===== src/rtl/daa_booth_sequencer.sv =====
// Control sequencer for the DAA MAC datapath: latches one signed weight and an activation,
// then streams overlapping radix-4 Booth windows LSB digit first with clear/enable/slot control.
module daa_booth_sequencer #(
  parameter int NDIG      = 9,
  parameter int DRAIN_CYC = 2
) (
  input  logic              clk,
  input  logic              rst,
  input  logic              start,
  input  logic [2*NDIG-1:0] weight,
  input  logic [3:0]        act,
  input  logic              act_signed,
  input  logic              hold,
  input  logic              abort,
  output logic [2:0]        w,
  output logic [3:0]        in_pe,
  output logic              sign_ex_en,
  output logic              nep,
  output logic [3:0]        ep_count,
  output logic              clear,
  output logic              enable,
  output logic              ready,
  output logic              busy,
  output logic              done
);

  typedef enum logic [2:0] {
    S_IDLE  = 3'd0,
    S_CLR   = 3'd1,
    S_RUN   = 3'd2,
    S_DRAIN = 3'd3,
    S_DONE  = 3'd4
  } state_t;

  typedef struct packed {
    logic [2:0] w;
    logic [3:0] in_pe;
    logic       sign_ex_en;
    logic       nep;
    logic [3:0] ep_count;
    logic       clear;
    logic       enable;
    logic       ready;
    logic       busy;
    logic       done;
  } outs_t;

  localparam logic [3:0] LAST_DIGIT = 4'(NDIG - 1);
  localparam logic [3:0] DRAIN_LAST = 4'(DRAIN_CYC);
  localparam logic [3:0] EP_NONE    = 4'hF;

  state_t              state_r;
  logic [3:0]          digit_r;
  logic [3:0]          drain_cnt_r;
  logic [2*NDIG-1:0]   weight_r;
  logic [3:0]          act_r;
  logic                act_signed_r;
  outs_t               outs_r;

  // Window {W[2d+1],W[2d],W[2d-1]}; the appended zero supplies W[-1].
  function automatic logic [2:0] booth_window(input logic [2*NDIG-1:0] wt, input logic [3:0] idx);
    logic [2*NDIG:0] ext;
    ext = {wt, 1'b0} >> {idx, 1'b0};
    return ext[2:0];
  endfunction

  function automatic outs_t f_idle();
    outs_t o;
    o       = '0;
    o.ready = 1'b1;
    return o;
  endfunction

  // Datapath flop clear is enable-gated, so enable rides along with clear.
  function automatic outs_t f_clr();
    outs_t o;
    o        = '0;
    o.clear  = 1'b1;
    o.enable = 1'b1;
    o.busy   = 1'b1;
    return o;
  endfunction

  function automatic outs_t f_run(input logic [2:0] win, input logic [3:0] ep,
                                  input logic [3:0] a, input logic sx);
    outs_t o;
    o            = '0;
    o.w          = win;
    o.ep_count   = ep;
    o.in_pe      = a;
    o.sign_ex_en = sx;
    o.nep        = 1'b1;
    o.enable     = 1'b1;
    o.busy       = 1'b1;
    return o;
  endfunction

  // Slot index F selects no save slot while the pipeline drains.
  function automatic outs_t f_drain(input logic [3:0] a, input logic sx);
    outs_t o;
    o            = '0;
    o.ep_count   = EP_NONE;
    o.in_pe      = a;
    o.sign_ex_en = sx;
    o.enable     = 1'b1;
    o.busy       = 1'b1;
    return o;
  endfunction

  function automatic outs_t f_done();
    outs_t o;
    o      = '0;
    o.done = 1'b1;
    return o;
  endfunction

  // Sequencer state, operand latches and registered outputs.
  always_ff @(posedge clk or negedge rst) begin
    if (!rst) begin
      state_r      <= S_IDLE;
      digit_r      <= 4'd0;
      drain_cnt_r  <= 4'd0;
      weight_r     <= '0;
      act_r        <= 4'd0;
      act_signed_r <= 1'b0;
      outs_r       <= f_idle();
    end else if (abort) begin
      state_r     <= S_IDLE;
      digit_r     <= 4'd0;
      drain_cnt_r <= 4'd0;
      outs_r      <= f_idle();
    end else if (hold && (state_r == S_CLR || state_r == S_RUN || state_r == S_DRAIN)) begin
      outs_r.enable <= 1'b0;
      outs_r.nep    <= 1'b0;
    end else begin
      case (state_r)
        S_IDLE: begin
          if (start) begin
            weight_r     <= weight;
            act_r        <= act;
            act_signed_r <= act_signed;
            digit_r      <= 4'd0;
            drain_cnt_r  <= 4'd0;
            state_r      <= S_CLR;
            outs_r       <= f_clr();
          end else begin
            outs_r <= f_idle();
          end
        end
        S_CLR: begin
          digit_r <= 4'd0;
          state_r <= S_RUN;
          outs_r  <= f_run(booth_window(weight_r, 4'd0), 4'd0, act_r, act_signed_r);
        end
        S_RUN: begin
          if (digit_r == LAST_DIGIT) begin
            if (DRAIN_CYC > 0) begin
              drain_cnt_r <= 4'd1;
              state_r     <= S_DRAIN;
              outs_r      <= f_drain(act_r, act_signed_r);
            end else begin
              state_r <= S_DONE;
              outs_r  <= f_done();
            end
          end else begin
            digit_r <= digit_r + 4'd1;
            outs_r  <= f_run(booth_window(weight_r, digit_r + 4'd1), digit_r + 4'd1,
                             act_r, act_signed_r);
          end
        end
        S_DRAIN: begin
          if (drain_cnt_r >= DRAIN_LAST) begin
            state_r <= S_DONE;
            outs_r  <= f_done();
          end else begin
            drain_cnt_r <= drain_cnt_r + 4'd1;
            outs_r      <= f_drain(act_r, act_signed_r);
          end
        end
        S_DONE: begin
          state_r <= S_IDLE;
          outs_r  <= f_idle();
        end
        default: begin
          state_r <= S_IDLE;
          outs_r  <= f_idle();
        end
      endcase
    end
  end

  assign w          = outs_r.w;
  assign in_pe      = outs_r.in_pe;
  assign sign_ex_en = outs_r.sign_ex_en;
  assign nep        = outs_r.nep;
  assign ep_count   = outs_r.ep_count;
  assign clear      = outs_r.clear;
  assign enable     = outs_r.enable;
  assign ready      = outs_r.ready;
  assign busy       = outs_r.busy;
  assign done       = outs_r.done;

endmodule


===== config.mk =====
export PLATFORM = asap7
export DESIGN_NAME = daa_booth_sequencer
export DESIGN_NICKNAME = d
export VERILOG_FILES = /design/src/rtl/daa_booth_sequencer.sv
export SDC_FILE = /design/constraint.sdc
export NUM_CORES = 1
export LEC_CHECK = 0
export BUFFER_PORTS_ARGS = -buffer_cell BUFx2_ASAP7_75t_R
export CAP_MARGIN = 20
export CELL_PAD_IN_SITES_DETAIL_PLACEMENT = 2
export CELL_PAD_IN_SITES_GLOBAL_PLACEMENT = 2
export CORE_AREA = 1.2 1.2 13.7 10.2
export CORNER = BC
export CTS_CLUSTER_SIZE = 40
export DETAILED_ROUTE_END_ITERATION = 10
export DIE_AREA = 0 0 14.9 11.4
export GPL_TIMING_DRIVEN = 0
export PLACE_DENSITY = 0.85
export SLEW_MARGIN = 5
export SYNTH_ARGS = -nofsm -noshare
export SYNTH_HDL_FRONTEND = slang
export SYNTH_SLANG_ARGS = --single-unit

===== constraint.sdc =====
# times in ps, capacitances in fF
create_clock -name clk -period 205 [get_ports clk]
set_input_delay 20.5 -clock clk [delete_from_list [all_inputs] [get_ports clk]]
set_output_delay 20.5 -clock clk [all_outputs]
set_load 2 [all_outputs]

# Word level (Yosys, flattened, before mapping)
# Index checks and enable logic that the tools add are counted.
# word_totals
rom_bits,0
mem_bits_rw,0
input_bits,28
mem_count,0
latch_bits,0
regBits,52
wordCells,68
out_inout_bits,18
# classes
mul,0
add_sub_neg,2
bitwise,2
shifts,1
div_mod_pow,0
eq_ne,10
n_reduce_logical,10
mux,26
magnitude_cmp,1
# ops
operator,count
$pmux 18 s4,1
$mux 18,2
$mux 4,8
$pmux 4 s3,2
$shr 19x5->3,1
$mux 3,6
$mux 15,1
$pmux 3 s4,1
$reduce_and 4->1,3
$mux 5,2
$ne 3x3->1 const B,3
$add 4x1->4 const B,2
$mux 8,1
$reduce_bool 4->1,2
$eq 3x2->1 const B,2
$ne 3x2->1 const B,2
$reduce_and 5->1,1
$eq 4x4->1 const B,1
$ge 4x2->1 const B,1
$eq 3x1->1 const B,1
$logic_not 3->1,1
$logic_or 1x1->1,2
$mux 1,2
$ne 2x2->1 const B,1
other kinds (2),3

# Logic depth before layout (Yosys ltp)
# Gate-level depths: netlist of the first run.
# logic_depth
depth_word,6
depth_mapped,7
ltp_nobuf,5

# Least setup slack after synthesis of the first run
# No wires, ideal clock.
# synth_timing
kind,register to register
startpoint,register drain_cnt_r[1]
endpoint,register drain_cnt_r[1]
required_time_ps,189.9
period_less_slack_ps,184.2
path_stages_with_launch,7
slack_ps,20.8
t_arrival_ps,169.0
setup_time_ps,15.1
n_path_buf,1
path_cell_list,DFFASRHQNx1 > AND3x1 > OR5x1 > OA21x2 > BUFx4f > AND3x4 > AOI21x1
# synth_between
elab_chain_len,5
elab_cells_between_ends,8
cone_classes,add/sub (1); order compare (1); eq/ne (1); mux (4); reduce/logical (1)
# synth_lines
element,line,source
"start, declared",54,logic [3:0] drain_cnt_r;
"start signal, assigned",176,drain_cnt_r <= drain_cnt_r + 4'd1;
$add 4x1->4,176,
$mux 4,172,if (drain_cnt_r >= DRAIN_LAST) begin
$pmux 4 s3,136,case (state_r)
$mux 4,132,end else if (hold && (state_r == S_CLR || state_r == S_RUN || state_r == S_DRAIN)) begin
$mux 4,127,end else if (abort) begin
# Several ways; a longest one is shown, not always the timed one. The select of a mux whose other input is x is not followed.
# A chain may end at the register's enable or synchronous reset.

# Final worst setup path of the first run
# layout_timing
startpoint,register drain_cnt_r[1]
endpoint,register drain_cnt_r[3]
# The elaborated chain is that of the path after synthesis.

==> results of run 1 <==
[synthesized netlist by cell type]
cell type,number,share of area (%)
OA21x2,9,2.2
NAND3x1,4,1.5
NOR2x2,1,0.35
BUFx4f,2,0.56
AO22x1,2,0.63
AO221x1,2,0.70
AO21x2,1,0.24
OR2x2,2,0.42
XNOR2x2,2,0.77
NAND2x2,2,0.70
INVx1,34,3.6
INVx3,1,0.17
OAI21x1,10,2.8
AND3x2,1,0.24
OA31x2,1,0.52
NOR2x1,27,5.7
BUFx3,5,1.0
XOR2x2,1,0.38
DFFASRHQNx1,52,47
AND2x4,2,0.70
BUFx6f,7,2.4
BUFx2,5,0.87
AO21x1,38,8.0
AOI22x1,4,1.4
AOI21x1,6,1.7
AND3x1,4,0.84
OA211x2,8,2.2
OR3x1,6,1.3
AND4x1,4,0.98
OR4x1,2,0.49
OAI22x1,5,1.7
OR5x1,5,1.4
AND2x2,9,1.9
TIEHIx1,1,0.10
NAND2x1,16,3.3
AND3x4,1,0.49
AO32x1,2,0.56
[state kept, by name (all words and copies together), names as in the netlist]
signal / flops
act_r: 4
act_signed_r: 1
busy: 1
clear: 1
digit_r: 4
done: 1
drain_cnt_r: 4
enable: 1
ep_count: 4
in_pe: 4
nep: 1
ready: 1
sign_ex_en: 1
state_r: 3
w: 3
weight_r: 18
[power by group through the flow]
stage | Sequential (W) | Clock (W) | Combinational (W)
3_3_place_gp | 0.000651 | 0 | 0.000796
3_5_place_dp | 0.000652 | 0 | 0.000808
4_1_cts | 0.000643 | 0.000198 | 0.000829
5_1_grt | 0.000653 | 0.000209 | 0.000872
6_report | 0.000644 | 0.000197 | 0.000831
2_1_floorplan | 0.000633 | 0 | 0.000684
[path summary, 6_finish.rpt]
path	from	end	depth (start not counted)
min reg2reg	ep_count[3]$_DFFE_PN0P_	ep_count[3]$_DFFE_PN0P_	1
min	hold	w[1]$_DFFE_PN0P_	3
max reg2reg	drain_cnt_r[1]$_DFFE_PN0P_	drain_cnt_r[3]$_DFFE_PN0P_	6
min in group asynchronous	rst	ep_count[0]$_DFFE_PN0P_	1
max in group asynchronous	rst	ready$_DFFE_PN1P_	1
max	drain_cnt_r[1]$_DFFE_PN0P_	drain_cnt_r[3]$_DFFE_PN0P_	6
[stage by stage]
stage | power [W] | util, % | worst slack (ps) | hold slack (ps)
after floorplan | 0.00132 | - | 20.8 | -5.29
after global placement | 0.00145 | 45.8 | 13.4 | 35.2
after detailed placement | 0.00146 | 45.8 | 12.2 | 35.6
after CTS | 0.00167 | 49.6 | 10.1 | 1.17
after global routing | 0.00173 | 49.6 | 4.44 | 0.648
final | 0.00167 | 49.6 | 9.96 | 1.21
[worst reg2reg max path: cells and delay by family (launching register included)]
kind,cells,stage delay [ps]
flops,1,55
compound gates,2,27
simple gates,3,86
buf+inv,1,17
[placed cells by master, fill, tap and decap left out, types with 4 or more instances in the layout]
cell type / Yosys / layout
AND4x1: 4 / 4
OR3x1: 6 / 6
TIEHIx1: 1 / 52
INVx1: 34 / 34
AND3x1: 4 / 4
NOR2x1: 27 / 27
OA21x2: 9 / 9
AOI21x1: 6 / 6
BUFx2: 5 / 96
OAI21x1: 10 / 10
INVx3: 1 / 4
NAND3x1: 4 / 4
OR5x1: 5 / 5
AOI22x1: 4 / 4
AND2x2: 9 / 9
OA211x2: 8 / 8
BUFx3: 5 / 5
AO21x1: 38 / 38
NAND2x1: 16 / 16
OAI22x1: 5 / 5
DFFASRHQNx1: 52 / 52
BUFx6f: 7 / 7
BUFx4: 0 / 5
[final cells by class]
cell class              count  share of cell area [%]
plain buffers              19                    3.86
clock buffers               5                   0.958
clock inverters             3                   0.411
inverters                  35                    2.93
multi-input cells         177                    34.6
flip-flops and latches     52                    37.0
well taps                  64                    3.50
tie cells                  52                    4.27
repair buffers             91                    12.5
[kinds of logic (layout without fill, tap and decap cells)]
logic type             count (synthesis)  after routing  synth area share (%)
AND/OR/NAND/NOR                       86             86                  20.3
buffers and inverters                 54            153                  8.65
AO/OA/AOI/OAI                         88             88                  22.6
XOR/XNOR                               3              3                  1.15
other                                  1             52                 0.105
flip-flops                            52             52                  47.2
[metal layers]
layer	GRT usage, %	vias up
M1	-	1201
M2	16.7	1743
M3	14.9	127
M4	2.43	26
M5	1.44	0
M6	0	0
M7	0	-
==> metrics.md, run 1 <==
| Metric | Value |
|---|---|
| Fillcell total | `750` |
| Avg Inst Size Synth | `0.147 µm²` |
| Clock Latency Late Sink | `about 45 ps` |
| DRT iter0 DRCs | `60` |
| Clock Path Buffers | `2` |
| M3 WL | `485 µm` |
| Startpoint types | `register` |
| HP Class | `in -> reg` |
| RSZ-0062 raised after global routing | `false` |
| Clock skew | `around 3.5 ps` |
| Critical Path RT | `239 ps` |
| P_leak | `approximately 26 nW` |
| Post-route setup TNS | `0 ps` |
| Crit-path cells | `AND3x1 > OR5x1 > OA21x2 > BUFx4f > AND3x4 > AOI21x1` |
| Final period util | `approximately 95%` |
| Routed WL | `approximately 1000 µm` |
| Total grt overflow | `0` |
| Clock sinks | `52` |
| Highest Clock Rate | `around 5100 MHz` |
| Setup CP Type | `reg -> reg` |
| Die area | `170 µm²` |
| Layout cell share with drive strength beyond 1 | `between 30% and 40%` |
| Arr. time, crit path | `229 ps` |
| Critical path's slowest cell | `DFFASRHQNx1` |
| Nets | `around 460` |
| Vias in the first global route | `3286` |
| Net Sw Frac | `approximately 40%` |
| Crit path max-delay family | `simple AND/OR/NAND/NOR gates` |
| Multi-input gate area in the final layout | `18.4 µm²` |
| Site Rows | `32` |
| R2r setup slk | `10 ps` |
| Die Span X | `14.9 µm` |
| Worst Path Buf+Inv | `1` |
| Final HPWL DP | `702 µm` |
| Post-cts hold buffer count | `46` |
| DR WL M4 | `around 66 µm` |
| Synthesis warning total | `1` |
| Placed cell areas | `between 40 and 50 µm²` |
| 1st-pass router iterations | `3` |
| #FFs+latches synth | `52` |
| Tmin final | `between 150 and 200 ps` |
| Pwr/cell area | `roughly 31000 nW/µm²` |
| Max-Cap Viols | `0` |
| I/O pin count | `between 40 and 50` |
| Sw Pwr | `0.000667 W` |
| Initial core utilization | `approximately 40%` |
| Wire per inst | `around 2 µm` |
| Wire length on M2 | `425 µm` |
| Unique masters post-synth | `37` |
| Endpoint class of the critical path | `register` |
| Max layer used | `M5` |
| Routability congestion estimate | `around 0.53` |
| Non-Filler Instances | `roughly 500` |
| First-pass GRT wire length | `about 1600 µm` |
| Vias | `about 3100` |
| Clock Power Share | `11.8%` |
| Syn-to-layout area delta | `27.4%` |
| Max-slew violations | `0` |
| Sequential power share | `about two fifths` |
| CTS resizes | `0` |
| Critical Path Max Stage Delay | `approximately 55 ps` |
| Worst VDD drop | `roughly 5.4 mV` |
| # Post-CTS Setup Buffers | `0` |
| Slew headroom | `between 40% and 50%` |
| Run status | `complete, no violations` |
| Combinational cell fraction of total power | `around half` |
| CORE AREA | `107 µm²` |
| Largest net degree at the start of global routing | `53` |
| Worst-path clk slew | `roughly 23 ps` |
| CTS tree | `built` |
| H-Tree Depth | `2` |
| Pint | `~0.0010 W` |
| GR Util All Layers | `between 7 and 8%` |
| Post-placement cell count | `roughly 440` |
| Sequential area share after synthesis | `between 40% and 50%` |
| Final setup fails | `0` |
| Port bufs | `45` |
| Detail Route Antenna Nets | `0` |
| Fin area | `approximately 53 µm²` |
| Register area | `19.7 µm²` |
| TritonCTS Buffers | `5` |
| Die Ht | `11.4 µm` |
| Final Hold Vio Count | `0` |
| DR DRC count | `0` |
| Mapped Cells | `284` |
| Routed vias/inst | `~6.2` |
| Antenna fix cells | `0` |
| CTS root buf | `BUFx4` |
| Critical Path Fanout Max | `6` |
| Post-Syn Area | `~42 µm²` |
| Worst-margin pin slew | `about 180 ps` |
Power figures use the tool's default switching activity.
==> run 2: changes to the inputs <==
Settings changed: CORE_AREA 1.2 1.2 13.7 10.2 to 2 2 14.5 11, DIE_AREA 0 0 14.9 11.4 to 0 0 16.5 13, PLACE_DENSITY 0.85 to 0.88.
==> run 2 against run 1 <==
Compared with the run above: final cell count stayed put; register-to-register slack worse by 7 ps; via count is 2.4% higher; critical path depth stayed put; critical endpoint unchanged; largest cell class unchanged.
==> metrics.md, run 2 (synthesis results as in run 1) <==
| Metric | Value |
|---|---|
| Critical Path RT | `238 ps (about the same)` |
| Max-Cap Viols | `0 (unchanged)` |
| Highest Clock Rate | `4960 MHz (-3.3%)` |
| Die Span X | `16.5 µm (+11%)` |
| Pint | `0.00101 W (+0.45%)` |
| Detail Route Antenna Nets | `0 (unchanged)` |
| Slew headroom | `44.9% (+1.1 points)` |
| Net Sw Frac | `40.1% (+0.22 points)` |
| P_leak | `26.1 nW (+0.36%)` |
| Max-slew violations | `0 (unchanged)` |
| Wire length on M2 | `412 µm (-3.1%)` |
| DR DRC count | `0 (unchanged)` |
| Syn-to-layout area delta | `28.1%` |
| Routability congestion estimate | `0.532 (-0.45%)` |
| H-Tree Depth | `2 (unchanged)` |
| Largest net degree at the start of global routing | `53 (unchanged)` |
| Worst VDD drop | `6.55 mV (+22%)` |
| First-pass GRT wire length | `1620 µm (-0.31%)` |
| Die area | `215 µm² (+26%)` |
| # Post-CTS Setup Buffers | `0 (unchanged)` |
| Largest register FFs | `18 (unchanged)` |
| Vias | `3171 (+2.4%)` |
| M3 WL | `478 µm (-1.4%)` |
| Setup CP Type | `reg -> reg` |
| Largest reg by FF count | `weight_r` |
| Power, Total | `0.00169 W (+0.82%)` |
| Total grt overflow | `0 (unchanged)` |
| I/O pin count | `46 (unchanged)` |
| GR Util All Layers | `5.92% (-1.4 points)` |
| Run status | `complete, no violations` |
| Layout cell share with drive strength beyond 1 | `36.6% (unchanged)` |
| Final HPWL DP | `734 µm (+4.6%)` |
| Post-route setup TNS | `0 ps (unchanged)` |
| Worst-path clk slew | `24 ps (about the same)` |
| Routed vias/inst | `6.37 (+2.4%)` |
| Die Ht | `13 µm (+14%)` |
| 1st-pass router iterations | `4 (+1)` |
| Sequential power share | `38.1% (-0.4 points)` |
| Final period util | `98.4% (+3.3 points)` |
| Final setup fails | `0 (unchanged)` |
| Site Rows | `32 (unchanged)` |
| Most frequent cells in the layout | `96 x BUFx2, 52 x DFFASRHQNx1, 52 x TIEHIx1` |
| HP Class | `in -> reg` |
| Port bufs | `45 (unchanged)` |
| Endpoint class of the critical path | `register` |
| Clock sinks | `52 (unchanged)` |
| Wire per inst | `2.04 µm (+1.7%)` |
| Clock Power Share | `12.7% (+0.9 points)` |
| Combinational cell fraction of total power | `49.2% (-0.5 points)` |
| Vias in the first global route | `3177 (-3.3%)` |
| DR WL M4 | `93 µm (+41%)` |
| Nets | `461 (unchanged)` |
| Antenna fix cells | `0 (unchanged)` |
| RSZ-0062 raised after global routing | `false` |
| TritonCTS Buffers | `5 (unchanged)` |
| Clock Path Buffers | `2 (unchanged)` |
| CTS root buf | `BUFx4` |
| Routed WL | `1020 µm (+1.7%)` |
| Commonest non-fill, non-tap cell in the layout | `BUFx2` |
| Tmin final | `202 ps (+6.73 ps)` |
| Pwr/cell area | `31500 nW/µm² (+0.27%)` |
| CORE AREA | `107 µm² (unchanged)` |
| DRT iter0 DRCs | `57 (-5.0%)` |
| Final Hold Vio Count | `0 (unchanged)` |
| Critical Path Fanout Max | `6 (unchanged)` |
| Startpoint types | `register` |
| Worst-margin pin slew | `176 ps (-3.52 ps)` |
| Clock Latency Late Sink | `46 ps (about the same)` |
| Arr. time, crit path | `234 ps (+6 ps)` |
| Sw Pwr | `0.000676 W (+1.4%)` |
| Initial core utilization | `38.9% (unchanged)` |
| Clock skew | `4.65 ps (+1.15 ps)` |
| CTS tree | `built` |
[run 2: cell types whose count changed in the layout (fill, tap and decap cells not counted)]
cell / before / now
CKINVDCx5p33: 0 / 1
INVx3: 4 / 1
INVx4: 0 / 1
INVx5: 0 / 1
[run 2: worst paths after layout]
check,startpoint,cells past startpoint,endpoint,slack (ps)
min,hold,3,state_r[2]$_DFFE_PN0P_,0.4
min in group asynchronous,rst,1,done$_DFFE_PN0P_,4
max reg2reg,drain_cnt_r[1]$_DFFE_PN0P_,6,drain_cnt_r[3]$_DFFE_PN0P_,3
max in group asynchronous,rst,1,ready$_DFFE_PN1P_,149
max,drain_cnt_r[1]$_DFFE_PN0P_,6,drain_cnt_r[3]$_DFFE_PN0P_,3
min reg2reg,ep_count[3]$_DFFE_PN0P_,1,ep_count[3]$_DFFE_PN0P_,39
[run 2: area by class of cell]
cell class                 instances  area (µm²)
multi-input combinational        177        18.4
fill                             764        53.8
timing repair buffer              91        6.63
clock inverter                     3       0.510
clock buffer                       5       0.510
inverter                          35        1.56
tap                               64        1.87
buffer                            19        2.06
sequential                        52        19.7
tie                               52        2.27
[run 2: timing repair]
item | in CTS | in global routing
hold buffers | 46 | 0
gates resized for setup | 0 | 0
endpoints found under the hold margin | 23 | 0
[run 2: per-stage QoR]
step	utilization (%)	worst slack (ps)	area [µm²]	std cells	hold WS [ps]
2_1_floorplan	-	20.8	44.0	335	-5.29
3_3_place_gp	45.8	11.7	49.2	444	35.3
3_5_place_dp	45.8	11.1	49.2	444	35.5
4_1_cts	49.9	5.12	53.5	498	0.469
5_1_grt	49.9	0.535	53.5	498	0.868
6_report	49.9	3.23	53.5	498	0.427
[run 2: power by group through the flow]
stage	Combinational (W)	Clock (W)	Sequential [W]
6_report	0.000829	0.000214	0.000643
5_1_grt	0.000870	0.000228	0.000653
4_1_cts	0.000830	0.000217	0.000643
3_5_place_dp	0.000809	0	0.000654
3_3_place_gp	0.000798	0	0.000650
2_1_floorplan	0.000684	0	0.000633
[run 2: critical path, cell delays in order (launching register included)]
cell	delay, ps
DFFASRHQNx1	56
AND3x1	23
OR5x1	39
OA21x2	17
BUFx4f	17
AND3x4	24
AOI21x1	10
[run 2: per-layer routing]
metal	GRT usage (%)	part of all wire, %
M3	11.7	47
M4	2.14	9.1
M2	13.5	41
M7	0	0
M6	0	0
M5	1.43	3.2
==> run 3: changes to the inputs <==
--- a/config.mk
+++ b/config.mk
@@ -11,3 +11,3 @@
 export CELL_PAD_IN_SITES_GLOBAL_PLACEMENT = 2
-export CORE_AREA = 2 2 14.5 11
+export CORE_AREA = 2 2 14.1 10.7
 export CORNER = BC
@@ -15,5 +15,5 @@
 export DETAILED_ROUTE_END_ITERATION = 10
-export DIE_AREA = 0 0 16.5 13
+export DIE_AREA = 0 0 16.1 12.7
 export GPL_TIMING_DRIVEN = 0
-export PLACE_DENSITY = 0.88
+export PLACE_DENSITY = 0.93
 export SLEW_MARGIN = 5
==> constraint.sdc (replaced) <==
# times in ps, capacitances in fF
create_clock -name clk -period 240 [get_ports clk]
set_input_delay 24 -clock clk [delete_from_list [all_inputs] [get_ports clk]]
set_output_delay 24 -clock clk [all_outputs]
set_load 5 [all_outputs]
==> run 3 against run 2 <==
Compared with the run above: first-iteration DRC count fell by 18%; power decreased by 13%; final area fell by 3.0%; die area shrank 4.7%; via count fell by 2.1%; fmax is 2.1% higher; count of clock-buffer cells in the layout unchanged; register-to-register slack better by 39 ps; sequential power down 15%; clock skew decreased by 1.0 ps; non-clock buffer count fell by 18; wire length increased by 1.3%.
==> metrics.md, run 3 (synthesis results as in run 1) <==
| Metric | Value |
|---|---|
| Setup CP Type | `reg -> reg` |
| Tmin final | `198 ps (-4.14 ps)` |
| Worst-margin pin slew | `179 ps (+2.64 ps)` |
| Non-Filler Instances | `478 (-4.0%)` |
| Wire length on M2 | `403 µm (-2.2%)` |
| CTS resizes | `0 (unchanged)` |
| Largest net degree at the start of global routing | `53 (unchanged)` |
| Die Ht | `12.7 µm (-2.3%)` |
| Largest reg by FF count | `weight_r` |
| Final period util | `82.3% (-16 points)` |
| Placed cell areas | `49.1 µm² (-0.12%)` |
| Max-slew violations | `0 (unchanged)` |
| Top Usage Layer GRT | `M2` |
| CTS root buf | `BUFx4` |
| Routed WL | `1030 µm (+1.3%)` |
| TritonCTS Buffers | `5 (unchanged)` |
| Startpoint types | `register` |
| Clock Path Buffers | `2 (unchanged)` |
| Pwr/cell area | `28200 nW/µm² (-10%)` |
| Commonest non-fill, non-tap cell in the layout | `BUFx2` |
| Max-Cap Viols | `0 (unchanged)` |
| Vias | `3103 (-2.1%)` |
| Slew headroom | `44.1% (-0.82 points)` |
| Routed vias/inst | `6.49 (+1.9%)` |
| HP Class | `in -> reg` |
| Final Hold Vio Count | `0 (unchanged)` |
| P_leak | `25.3 nW (-3.1%)` |
| Routability congestion estimate | `0.532 (about the same)` |
| H-Tree Depth | `2 (unchanged)` |
| First-pass GRT wire length | `1660 µm (+2.1%)` |
| Final setup fails | `0 (unchanged)` |
| DR WL M4 | `83 µm (-11%)` |
| Clock sinks | `52 (unchanged)` |
| Layout cell share with drive strength beyond 1 | `33.9% (-2.7 points)` |
| Endpoint class of the critical path | `register` |
| Post-placement cell count | `442 (-0.45%)` |
| Run status | `complete, no violations` |
| Most frequent cells in the layout | `78 x BUFx2, 52 x DFFASRHQNx1, 52 x TIEHIx1` |
| CTS tree | `built` |
| M2 Track Usage GR | `13.5% (about the same)` |
| Vias in the first global route | `3148 (-0.91%)` |
| DR DRC count | `0 (unchanged)` |
| Highest Clock Rate | `5060 MHz (+2.1%)` |
| Power, Total | `0.00147 W (-13%)` |
| Nets | `443 (-3.9%)` |
| Clock Latency Late Sink | `46 ps (about the same)` |
| I/O pin count | `46 (unchanged)` |
| DRT iter0 DRCs | `47 (-18%)` |
| Critical Path RT | `276 ps (+38 ps)` |
| Post-route setup TNS | `0 ps (unchanged)` |
| Hold WS | `1.01 ps (+0.588 ps)` |
| Total grt overflow | `0 (unchanged)` |
| Initial core utilization | `41.5% (+2.5 points)` |
| Syn-to-layout area delta | `24.3%` |
| GR Util All Layers | `6.22% (+0.30 points)` |
| M3 WL | `520 µm (+8.8%)` |
| M3 Use GR | `13.1% (+1.4 points)` |
| Critical Path Fanout Max | `6 (unchanged)` |
| Wire per inst | `2.15 µm (+5.5%)` |
| Worst VDD drop | `5.52 mV (-16%)` |
| Port bufs | `45 (unchanged)` |
| Worst-path clk slew | `24 ps (about the same)` |
| GR Util M4 | `2.24% (+0.10 points)` |
| Detail Route Antenna Nets | `0 (unchanged)` |
| Die Span X | `16.1 µm (-2.4%)` |
| Largest register FFs | `18 (unchanged)` |
| Antenna fix cells | `0 (unchanged)` |
| RSZ-0062 raised after global routing | `false` |
| Die area | `204 µm² (-4.7%)` |
| 1st-pass router iterations | `4 (unchanged)` |
| Site Rows | `31 (-3.1%)` |
| Clock skew | `3.60 ps (-1.05 ps)` |
| Fin area | `51.9 µm² (-3.0%)` |
| CORE AREA | `101 µm² (-6.1%)` |
| Arr. time, crit path | `234 ps (about the same)` |
| Final HPWL DP | `767 µm (+4.5%)` |
-- run 3: cell count changes in the layout (fill, tap and decap cells not counted) --
cell and delta:
BUFx2 -18, CKINVDCx5p33 -1, INVx4 +1
-- run 3: where the power goes --
group / internal [W] / switching [W] / leakage (nW)
Clock: 0.0000597 / 0.000117 / 0.593
Combinational: 0.000353 / 0.000387 / 19.0
Sequential: 0.000444 / 0.000105 / 5.68
-- run 3: area by class of cell --
class / count / area (µm²)
flip-flops and latches: 52 / 19.7
clock inverters: 3 / 0.277
clock buffers: 5 / 0.510
plain buffers: 19 / 2.06
tie cells: 52 / 2.27
repair buffers: 73 / 5.32
well taps: 62 / 1.81
fillers: 694 / 48.9
multi-input cells: 177 / 18.4
inverters: 35 / 1.56
-- run 3: path summary, 6_finish.rpt --
check | start | to | slack, ps | cells past startpoint
max | drain_cnt_r[1]$_DFFE_PN0P_ | drain_cnt_r[1]$_DFFE_PN0P_ | 42 | 6
min | weight[1] | weight_r[1]$_DFFE_PN0P_ | 1 | 3
max reg2reg | drain_cnt_r[1]$_DFFE_PN0P_ | drain_cnt_r[1]$_DFFE_PN0P_ | 42 | 6
min reg2reg | ep_count[3]$_DFFE_PN0P_ | ep_count[3]$_DFFE_PN0P_ | 39 | 1
max in group asynchronous | rst | ready$_DFFE_PN1P_ | 173 | 1
min in group asynchronous | rst | nep$_DFF_PN0_ | 7 | 1
-- run 3: through the flow --
stage               util (%)  setup slack [ps]
finish                  51.5              42.4
global route            51.5              38.3
CTS                     51.3              44.0
detailed placement      48.7              45.4
global placement        48.7              48.1
floorplan                  -              55.8
-- run 3: what timing repair did --
action / CTS / global route
hold endpoints to repair: 23 / 3
hold buffers: 25 / 3
setup buffers: 0 / 0
endpoints found under the setup margin: 0 / 0
-- run 3: worst max-delay path, cell delays in order (launching register included) --
cell         delay (ps)
DFFASRHQNx1          56
AND3x1               23
OR5x1                39
OA21x2               17
BUFx4f               17
AND3x4               24
AOI21x1              10
-- run 3: metal layers --
layer | share of wire [%] | vias to the layer above
M7 | 0 | -
M5 | 2.2 | 0
M6 | 0 | 0
M3 | 50 | 157
M2 | 39 | 1755
M4 | 8.1 | 26
M1 | - | 1165
